--- config.mk ---
export PLATFORM = asap7
export DESIGN_NAME = instr_mem_multiport
export DESIGN_NICKNAME = d
export VERILOG_FILES = /design/src/rtl/instr_mem_multiport.sv
export SDC_FILE = /design/constraint.sdc
export NUM_CORES = 2
export LEC_CHECK = 0
export BUFFER_PORTS_ARGS = -buffer_cell BUFx3_ASAP7_75t_R
export CAP_MARGIN = 20
export CORE_MARGIN = 1
export CORE_UTILIZATION = 40
export CORNER = TC
export CTS_CLUSTER_SIZE = 12
export DETAILED_ROUTE_END_ITERATION = 8
export GPL_ROUTABILITY_DRIVEN = 1
export PLACE_DENSITY = 0.57
export REMOVE_ABC_BUFFERS = 1
export SETUP_SLACK_MARGIN = 10.0
export SYNTH_ARGS = -nofsm -noshare
export SYNTH_HDL_FRONTEND = slang
export SYNTH_SLANG_ARGS = --single-unit
export TNS_END_PERCENT = 30
--- constraint.sdc ---
# times in ps, capacitances in fF
create_clock -name clk -period 370 [get_ports clk]
set_input_delay 18.5 -clock clk [delete_from_list [all_inputs] [get_ports clk]]
set_output_delay 18.5 -clock clk [all_outputs]
set_load 3 [all_outputs]
--- src/rtl/instr_mem_multiport.sv ---
// Shared instruction memory with NUM_CORES registered fetch ports and one program-load
// write port. After reset a clear sequencer sweeps the array to all-zero (NOP), one
// word per cycle, before any fetch or program write is accepted.
// Optional macro IMEM_WRITE_BYPASS_EN: same-cycle fetch of the word being programmed
// returns the new data (write-first) instead of the old contents (read-first).
module instr_mem_multiport #(
    parameter int unsigned NUM_CORES = 2,
    parameter int unsigned DATA_W    = 32,
    parameter int unsigned DEPTH     = 64,
    parameter int unsigned ADDR_W    = 32
) (
    input  logic                          clk,
    input  logic                          reset,
    input  logic [NUM_CORES-1:0]          fetch_req,
    input  logic [NUM_CORES*ADDR_W-1:0]   fetch_addr,
    output logic [NUM_CORES-1:0]          fetch_gnt,
    output logic [NUM_CORES-1:0]          fetch_valid,
    output logic [NUM_CORES*DATA_W-1:0]   fetch_instr,
    output logic [NUM_CORES-1:0]          fetch_fault,
    input  logic                          prog_valid,
    output logic                          prog_ready,
    input  logic [ADDR_W-1:0]             prog_addr,
    input  logic [DATA_W-1:0]             prog_data,
    output logic                          init_done
);

    localparam int unsigned IDX_W = (DEPTH > 1) ? $clog2(DEPTH) : 1;

    typedef enum logic [0:0] {StClear, StRun} state_e;

    state_e                      state_q;
    logic [IDX_W-1:0]            clear_ptr_q;
    logic                        init_done_q;
    logic [NUM_CORES-1:0]        fetch_valid_q;
    logic [NUM_CORES-1:0]        fetch_fault_q;
    logic [NUM_CORES*DATA_W-1:0] fetch_instr_q;

    logic [DATA_W-1:0] mem [DEPTH];

    logic [ADDR_W-1:0]    prog_word;
    logic                 prog_ok;
    logic                 prog_we;
    logic [IDX_W-1:0]     prog_idx;
    logic [ADDR_W-1:0]    fetch_word [NUM_CORES];
    logic [IDX_W-1:0]     fetch_idx  [NUM_CORES];
    logic [DATA_W-1:0]    rd_data    [NUM_CORES];
    logic [NUM_CORES-1:0] fetch_ok;

    // Handshakes: nothing is accepted until the clear sweep has finished.
    always_comb begin
        prog_ready = (state_q == StRun);
        fetch_gnt  = prog_ready ? fetch_req : '0;
    end

    // Program-port decode; range check uses the full word index, not the truncated one.
    always_comb begin
        prog_word = prog_addr >> 2;
        prog_ok   = (prog_addr[1:0] == 2'b00) && (prog_word < ADDR_W'(DEPTH));
        prog_idx  = prog_word[IDX_W-1:0];
        prog_we   = prog_valid && prog_ready && prog_ok;
    end

    // Per-core fetch decode and array read (old contents unless forwarding is built).
    always_comb begin
        fetch_ok = '0;
        for (int c = 0; c < NUM_CORES; c++) begin
            fetch_word[c] = fetch_addr[c*ADDR_W +: ADDR_W] >> 2;
            fetch_idx[c]  = fetch_word[c][IDX_W-1:0];
            fetch_ok[c]   = (fetch_addr[c*ADDR_W +: 2] == 2'b00)
                            && (fetch_word[c] < ADDR_W'(DEPTH));
            rd_data[c]    = fetch_ok[c] ? mem[fetch_idx[c]] : '0;
`ifdef IMEM_WRITE_BYPASS_EN
            if (prog_we && fetch_ok[c] && (fetch_idx[c] == prog_idx)) begin
                rd_data[c] = prog_data;
            end
`endif
        end
    end

    // Clear/run sequencer; init_done is registered alongside the state.
    always_ff @(posedge clk or negedge reset) begin
        if (!reset) begin
            state_q     <= StClear;
            clear_ptr_q <= '0;
            init_done_q <= 1'b0;
        end else begin
            case (state_q)
                StClear: begin
                    if (clear_ptr_q == IDX_W'(DEPTH - 1)) begin
                        state_q     <= StRun;
                        init_done_q <= 1'b1;
                    end else begin
                        clear_ptr_q <= clear_ptr_q + 1'b1;
                    end
                end
                StRun:   state_q <= StRun;
                default: state_q <= StClear;
            endcase
        end
    end

    // Single array write port, shared by the clear sweep and the program loader.
    always_ff @(posedge clk) begin
        if (state_q == StClear) begin
            mem[clear_ptr_q] <= '0;
        end else if (prog_we) begin
            mem[prog_idx] <= prog_data;
        end
    end

    // Registered fetch responses; instruction slice holds when its core is idle.
    always_ff @(posedge clk or negedge reset) begin
        if (!reset) begin
            fetch_valid_q <= '0;
            fetch_fault_q <= '0;
            fetch_instr_q <= '0;
        end else begin
            for (int c = 0; c < NUM_CORES; c++) begin
                fetch_valid_q[c] <= fetch_gnt[c];
                fetch_fault_q[c] <= fetch_gnt[c] && !fetch_ok[c];
                if (fetch_gnt[c]) begin
                    fetch_instr_q[c*DATA_W +: DATA_W] <= rd_data[c];
                end
            end
        end
    end

    assign fetch_valid = fetch_valid_q;
    assign fetch_fault = fetch_fault_q;
    assign fetch_instr = fetch_instr_q;
    assign init_done   = init_done_q;

endmodule

; After elaboration in Yosys (flattened, before gate mapping)
; Memory sizes are Yosys's and may differ from the RTL's.
; Cells that the tools add are included.
[op_classes]
n_addsub = 1
mux = 12
div_mod_pow = 0
order_cmp = 3
n_eq_ne = 1
bitwise_logic = 2
reduce_logical = 15
mul = 0
shift = 0
[ops]
columns = cell, n
row1 = $mux 32, 3
row2 = $lt 30x7->1 const B, 3
row3 = $reduce_or 32->1, 1
row4 = $logic_and 1x1->1, 7
row5 = $add 6x1->6 const B, 1
row6 = $eq 6x6->1 const B, 1
row7 = $logic_not 2->1, 3
row8 = $mux 1, 6
row9 = $mux 6, 1
row10 = $reduce_and 2->1, 2
row11 = $logic_not 1->1, 2
row12 = $mux 2, 1
row13 = $not 1->1, 2
row14 = $pmux 1 s2, 1
[totals]
ram_bits = 2048
memories = 1
regBits = 76
romBits = 0
in_bits = 133
latch_bits = 0
output_inout_bits = 72
[memory_table]
columns = memory, words, width, read_ports, rd_clocked_by_memory_dff, wr, line_no
row1 = mem, 64, 32, 2, 0, 1, 38  ; logic [DATA_W-1:0] mem [DEPTH];

; Longest topological paths before layout
[depth]
word_depth = 8
mapped_depth = 12

; Least setup slack after synthesis
; No wires, ideal clock.
[synth_timing]
path_type = register to register
startpoint = register state_q, in the netlist prog_ready
endpoint = memory mem[22][5]
required_ps = 352.0
setup_time_ps = 18.0
synth_period_minus_slack_ps = 425.1
arrival_time_ps = 407.1
path_buffers = 4
stages_incl_launch_ff = 12
slack_ps = -55.1
path_cell_list = DFFASRHQNx1 > OR4x1 > OR5x1 > BUFx6f > BUFx6f > OR4x1 > OA21x2 > OR3x1 > BUFx6f > BUFx12f > NAND2x1 > OA21x2
[synth_via]
elab_chain_len = 7
[synth_lines]
columns = item, line_no
row1 = from (decl), 31  ; state_e state_q;
row2 = from (signal assigned), 83  ; state_q <= StClear;
row3 = from (signal assigned), 90  ; state_q <= StRun;
row4 = from (signal assigned), 96  ; StRun: state_q <= StRun;
row5 = $logic_and 1x1->1 (2 in series), 60  ; prog_we = prog_valid && prog_ready && prog_ok;
row6 = $mux 1, 106  ; end else if (prog_we) begin
row7 = $mux 1, 104  ; if (state_q == StClear) begin
row8 = $mux 1 (implied by the code), 107  ; mem[prog_idx] <= prog_data;
row9 = $reduce_or 32->1 (no source line), n/a
row10 = "$mux 32 (no source line), or another cell as far along", n/a
row11 = to (decl), 38
; Several ways; a longest one is shown, not always the timed one.

; Final worst setup path
[layout_timing]
startpoint = register state_q, in the netlist prog_ready
endpoint = memory mem[47][10]
; Same word-level chain as after synthesis.

==> impl_results.md <==
* Status: complete, but fails checks
* Failing checks: negative setup slack
* Reg2reg setup slack at -101 ps
* Clock transition at the registers of the reported paths at 13 ps
* DRT antenna net count at 0
* Crit-path max FO at 8
* FF-to-FF End: mem[47][10]
* Number of fill cells at 22200
* Post-Route WL at 69300 um
* Worst Setup End Kind: register
* # port buffers at 204
* Netlist cell types at 36
* Final Critical Period at 471 ps
* H-tree Lvls at 4
* Max-slew violation count at 0
* First-pass GRT wire length at 89000 um
* Overall power at 16700 uW
* Drt initial violations at 3734
* MaxCap Viol Count at 0
* Share of layout cells above drive strength 1 at 0.469
* M2 wire length at 24300 um
* Nets at 15700
* Area growth, synth to finish at 15.6%
* Number of antenna diodes at 0
* Top cells by area, synth: DFFHQNx1 34%, NAND2x1 18%, OA21x2 14%
* Required time worst endpoint at 481 ps
* Critical path type: register to register
* CTS max path bufs at 4
* Initial core utilization at 0.402
* Area leader, netlist: DFFHQNx1
* PwrDens at 8120 nW/um^2
* Inserted Clock Buffers at 198
* CTS tree: built
* Full die area at 4730 um^2
* Tcrit/Tclk final at 1.27
* CTS root buffer: BUFx16f
* Num Clock Sinks at 2124
* FF+latch count, synth at 2124
* Worst VDD drop at 0.00568 V
* Pre-CTS WS at -111 ps
* Netlist Area Pre-Place at 1780 um^2
* Total number of vias at 152000
* Critical Path Slowest Stage Cell: DFFASRHQNx1
* First-pass detailed-route iteration total at 6
* Commonest non-fill, non-tap cells in the layout: 3404 x NAND2x1, 2378 x OA21x2, 2048 x DFFHQNx1, 1620 x OA211x2, 991 x INVx1
* Routed wl M3 at 32600 um
* Drt via density at 9.30
* Row Count at 246
* Worst Hold Class: input port to register
* Critical Path Max Stage Delay at 61 ps
* Post-synthesis sequential area ratio at 0.351
* Die height at 68.8 um
* Async S/R FF share, synth at 0.0358
* Fin. Hold Viols at 0
* Overflow after GRT at 0
* Worst setup path endpoint: mem[47][10]
* Cell Chain, Critical Path: OR4x1 > OR5x2 > BUFx6f > OR3x1 > OA33x2 > OR3x1 > BUFx6f > BUFx12f > NAND2x2 > OA21x2
* RR Startpoint: prog_ready
* Clock Latency Late Sink at 134 ps
* Largest net degree at the start of global routing at 75
* Crit path from: prog_ready
* Area of the multi-input gates at 1010 um^2
* Setup Viol. Count Final at 2051
* Startpoint Class: register
* Ys flop type: DFFHQNx1
* Die W at 68.8 um
* M4 WL at 10100 um
* Drt wl/cell at 4.24 um
* Dpl cell area at 1890 um^2
* Slew @ Worst Pin at 211 ps
* Headroom to the max-slew limit at 0.341
* Final Cell Area at 2060 um^2
* GPL Wtd Cong at 0.636
* Reg2reg path depth at 10
* DR DRC count at 0
* RSZ-0062 raised after global routing: yes
* Vias in the first global route at 118000
* Most common cell after layout, fill and taps aside: NAND2x1
* CORE AREA at 4430 um^2
* Final Worst Setup Slack at -101 ps
* Fmax at 2130 MHz
* Post-synth top area share at 0.335
* Arrival time of the worst setup path at 581 ps
* YS warnings at 1
* Syn Area/Cell at 0.122 um^2
* I/O pin cnt at 205
* Seq. cell area at 626 um^2
* Fin Clk Skew at 18.2 ps
* Total leakage power at 2.36 uW
* DP HPWL at 47700 um
* Cell count after synthesis at 14600
* GRT Util Overall at 0.162
## Yosys cell counts, types with 14 or more instances
cell	number
BUFx2	1198
AO32x1	57
AND2x2	452
INVx1	1004
AO221x1	20
NAND2x1	3611
OR4x1	407
AND4x1	29
AOI211x1	183
OA21x2	2376
OR2x2	221
AO21x1	615
AOI21x1	102
AO33x2	15
BUFx4f	26
BUFx3	183
DFFHQNx1	2048
AND5x1	14
OA33x2	38
OA211x2	1620
OR5x1	18
AND3x1	55
DFFASRHQNx1	76
BUFx6f	62
OR3x1	143
NOR2x1	19
## repair_timing
action / CTS / global route
hold buffers: 162 / 0
setup buffers: 10 / 93
gates resized for setup: 159 / 613
endpoints found under the hold margin: 2189 / 0
gates cloned: 17 / 92
setup endpoints to repair: 2097 / 2067
pin swaps: 25 / 77
## worst min path at each step
stage	startpoint	end	depth (start not counted)
6_report	prog_data[0]	mem[8][0]	6
5_1_grt	prog_data[0]	mem[8][0]	6
3_3_place_gp	reset	fetch_fault[1]	1
4_1_cts	fetch_addr[7]	fetch_instr[26]	6
2_1_floorplan	reset	clear_ptr_q[0]	0
3_5_place_dp	reset	fetch_fault[1]	1
## layer usage
metal  part of all wire  vias to the layer above  track usage
M3                 0.47                    12400        0.325
M4                 0.15                     1178       0.0578
M5                0.029                       41       0.0308
M1                    -                    51600            -
M7               0.0022                        -      0.00222
M2                 0.35                    86600        0.372
M6              0.00046                       18     0.000352
## power breakdown
| group | internal [uW] | total (uW) | switching, uW |
|---|---|---|---|
| Clock | 5340 | 8210 | 2870 |
| Combinational | 807 | 1780 | 972 |
| Sequential | 6740 | 6740 | 0.0000543 |
## sequential cells by signal, summed over array words and instances, names as in the netlist
register and flops:
mem 2048, fetch_instr 64, clear_ptr_q 6, fetch_fault 2, fetch_valid 2, init_done 1, prog_ready 1
## through the flow
stage          std cells  setup TNS, ps  hold WS [ps]  utilization
2_1_floorplan      13200        -694877         -2.66            -
3_3_place_gp       15700        -161590          39.6        0.427
3_5_place_dp       15700        -166906          39.5        0.427
4_1_cts            16100        -148803         0.377        0.453
5_1_grt            16300        -170718          4.64        0.465
6_report           16300        -154275          13.6        0.465
## kinds of logic (layout without fill, tap and decap cells)
family | count (synthesis) | after routing | synth area share
AO/OA/AOI/OAI | 5060 | 5064 | 0.309
XOR/XNOR | 3 | 3 | 0.000270
buffers and inverters | 2485 | 3348 | 0.0912
flip-flops | 2124 | 2124 | 0.351
other | 1 | 76 | 0.0000245
AND/OR/NAND/NOR | 4972 | 4974 | 0.248
## worst max-delay path: cells and delay by family (launching register included)
kind | cells | cell delay, ps
AOI/OAI and AO/OA | 2 | 82
buffers and inverters | 3 | 81
DFF | 1 | 61
and+or+nand+nor | 5 | 201
## final cells by class
| type | count | share of cell area |
|---|---|---|
| Clock buffer | 235 | 0.0425 |
| Clock inverter | 10 | 0.00147 |
| Inverter | 1004 | 0.0216 |
| Multi-Input combinational cell | 10000 | 0.490 |
| Sequential cell | 2124 | 0.304 |
| Tap cell | 740 | 0.0105 |
| Tie cell | 76 | 0.00161 |
| Timing Repair Buffer | 2099 | 0.129 |
No activity file was read; power rests on OpenSTA's default activity.
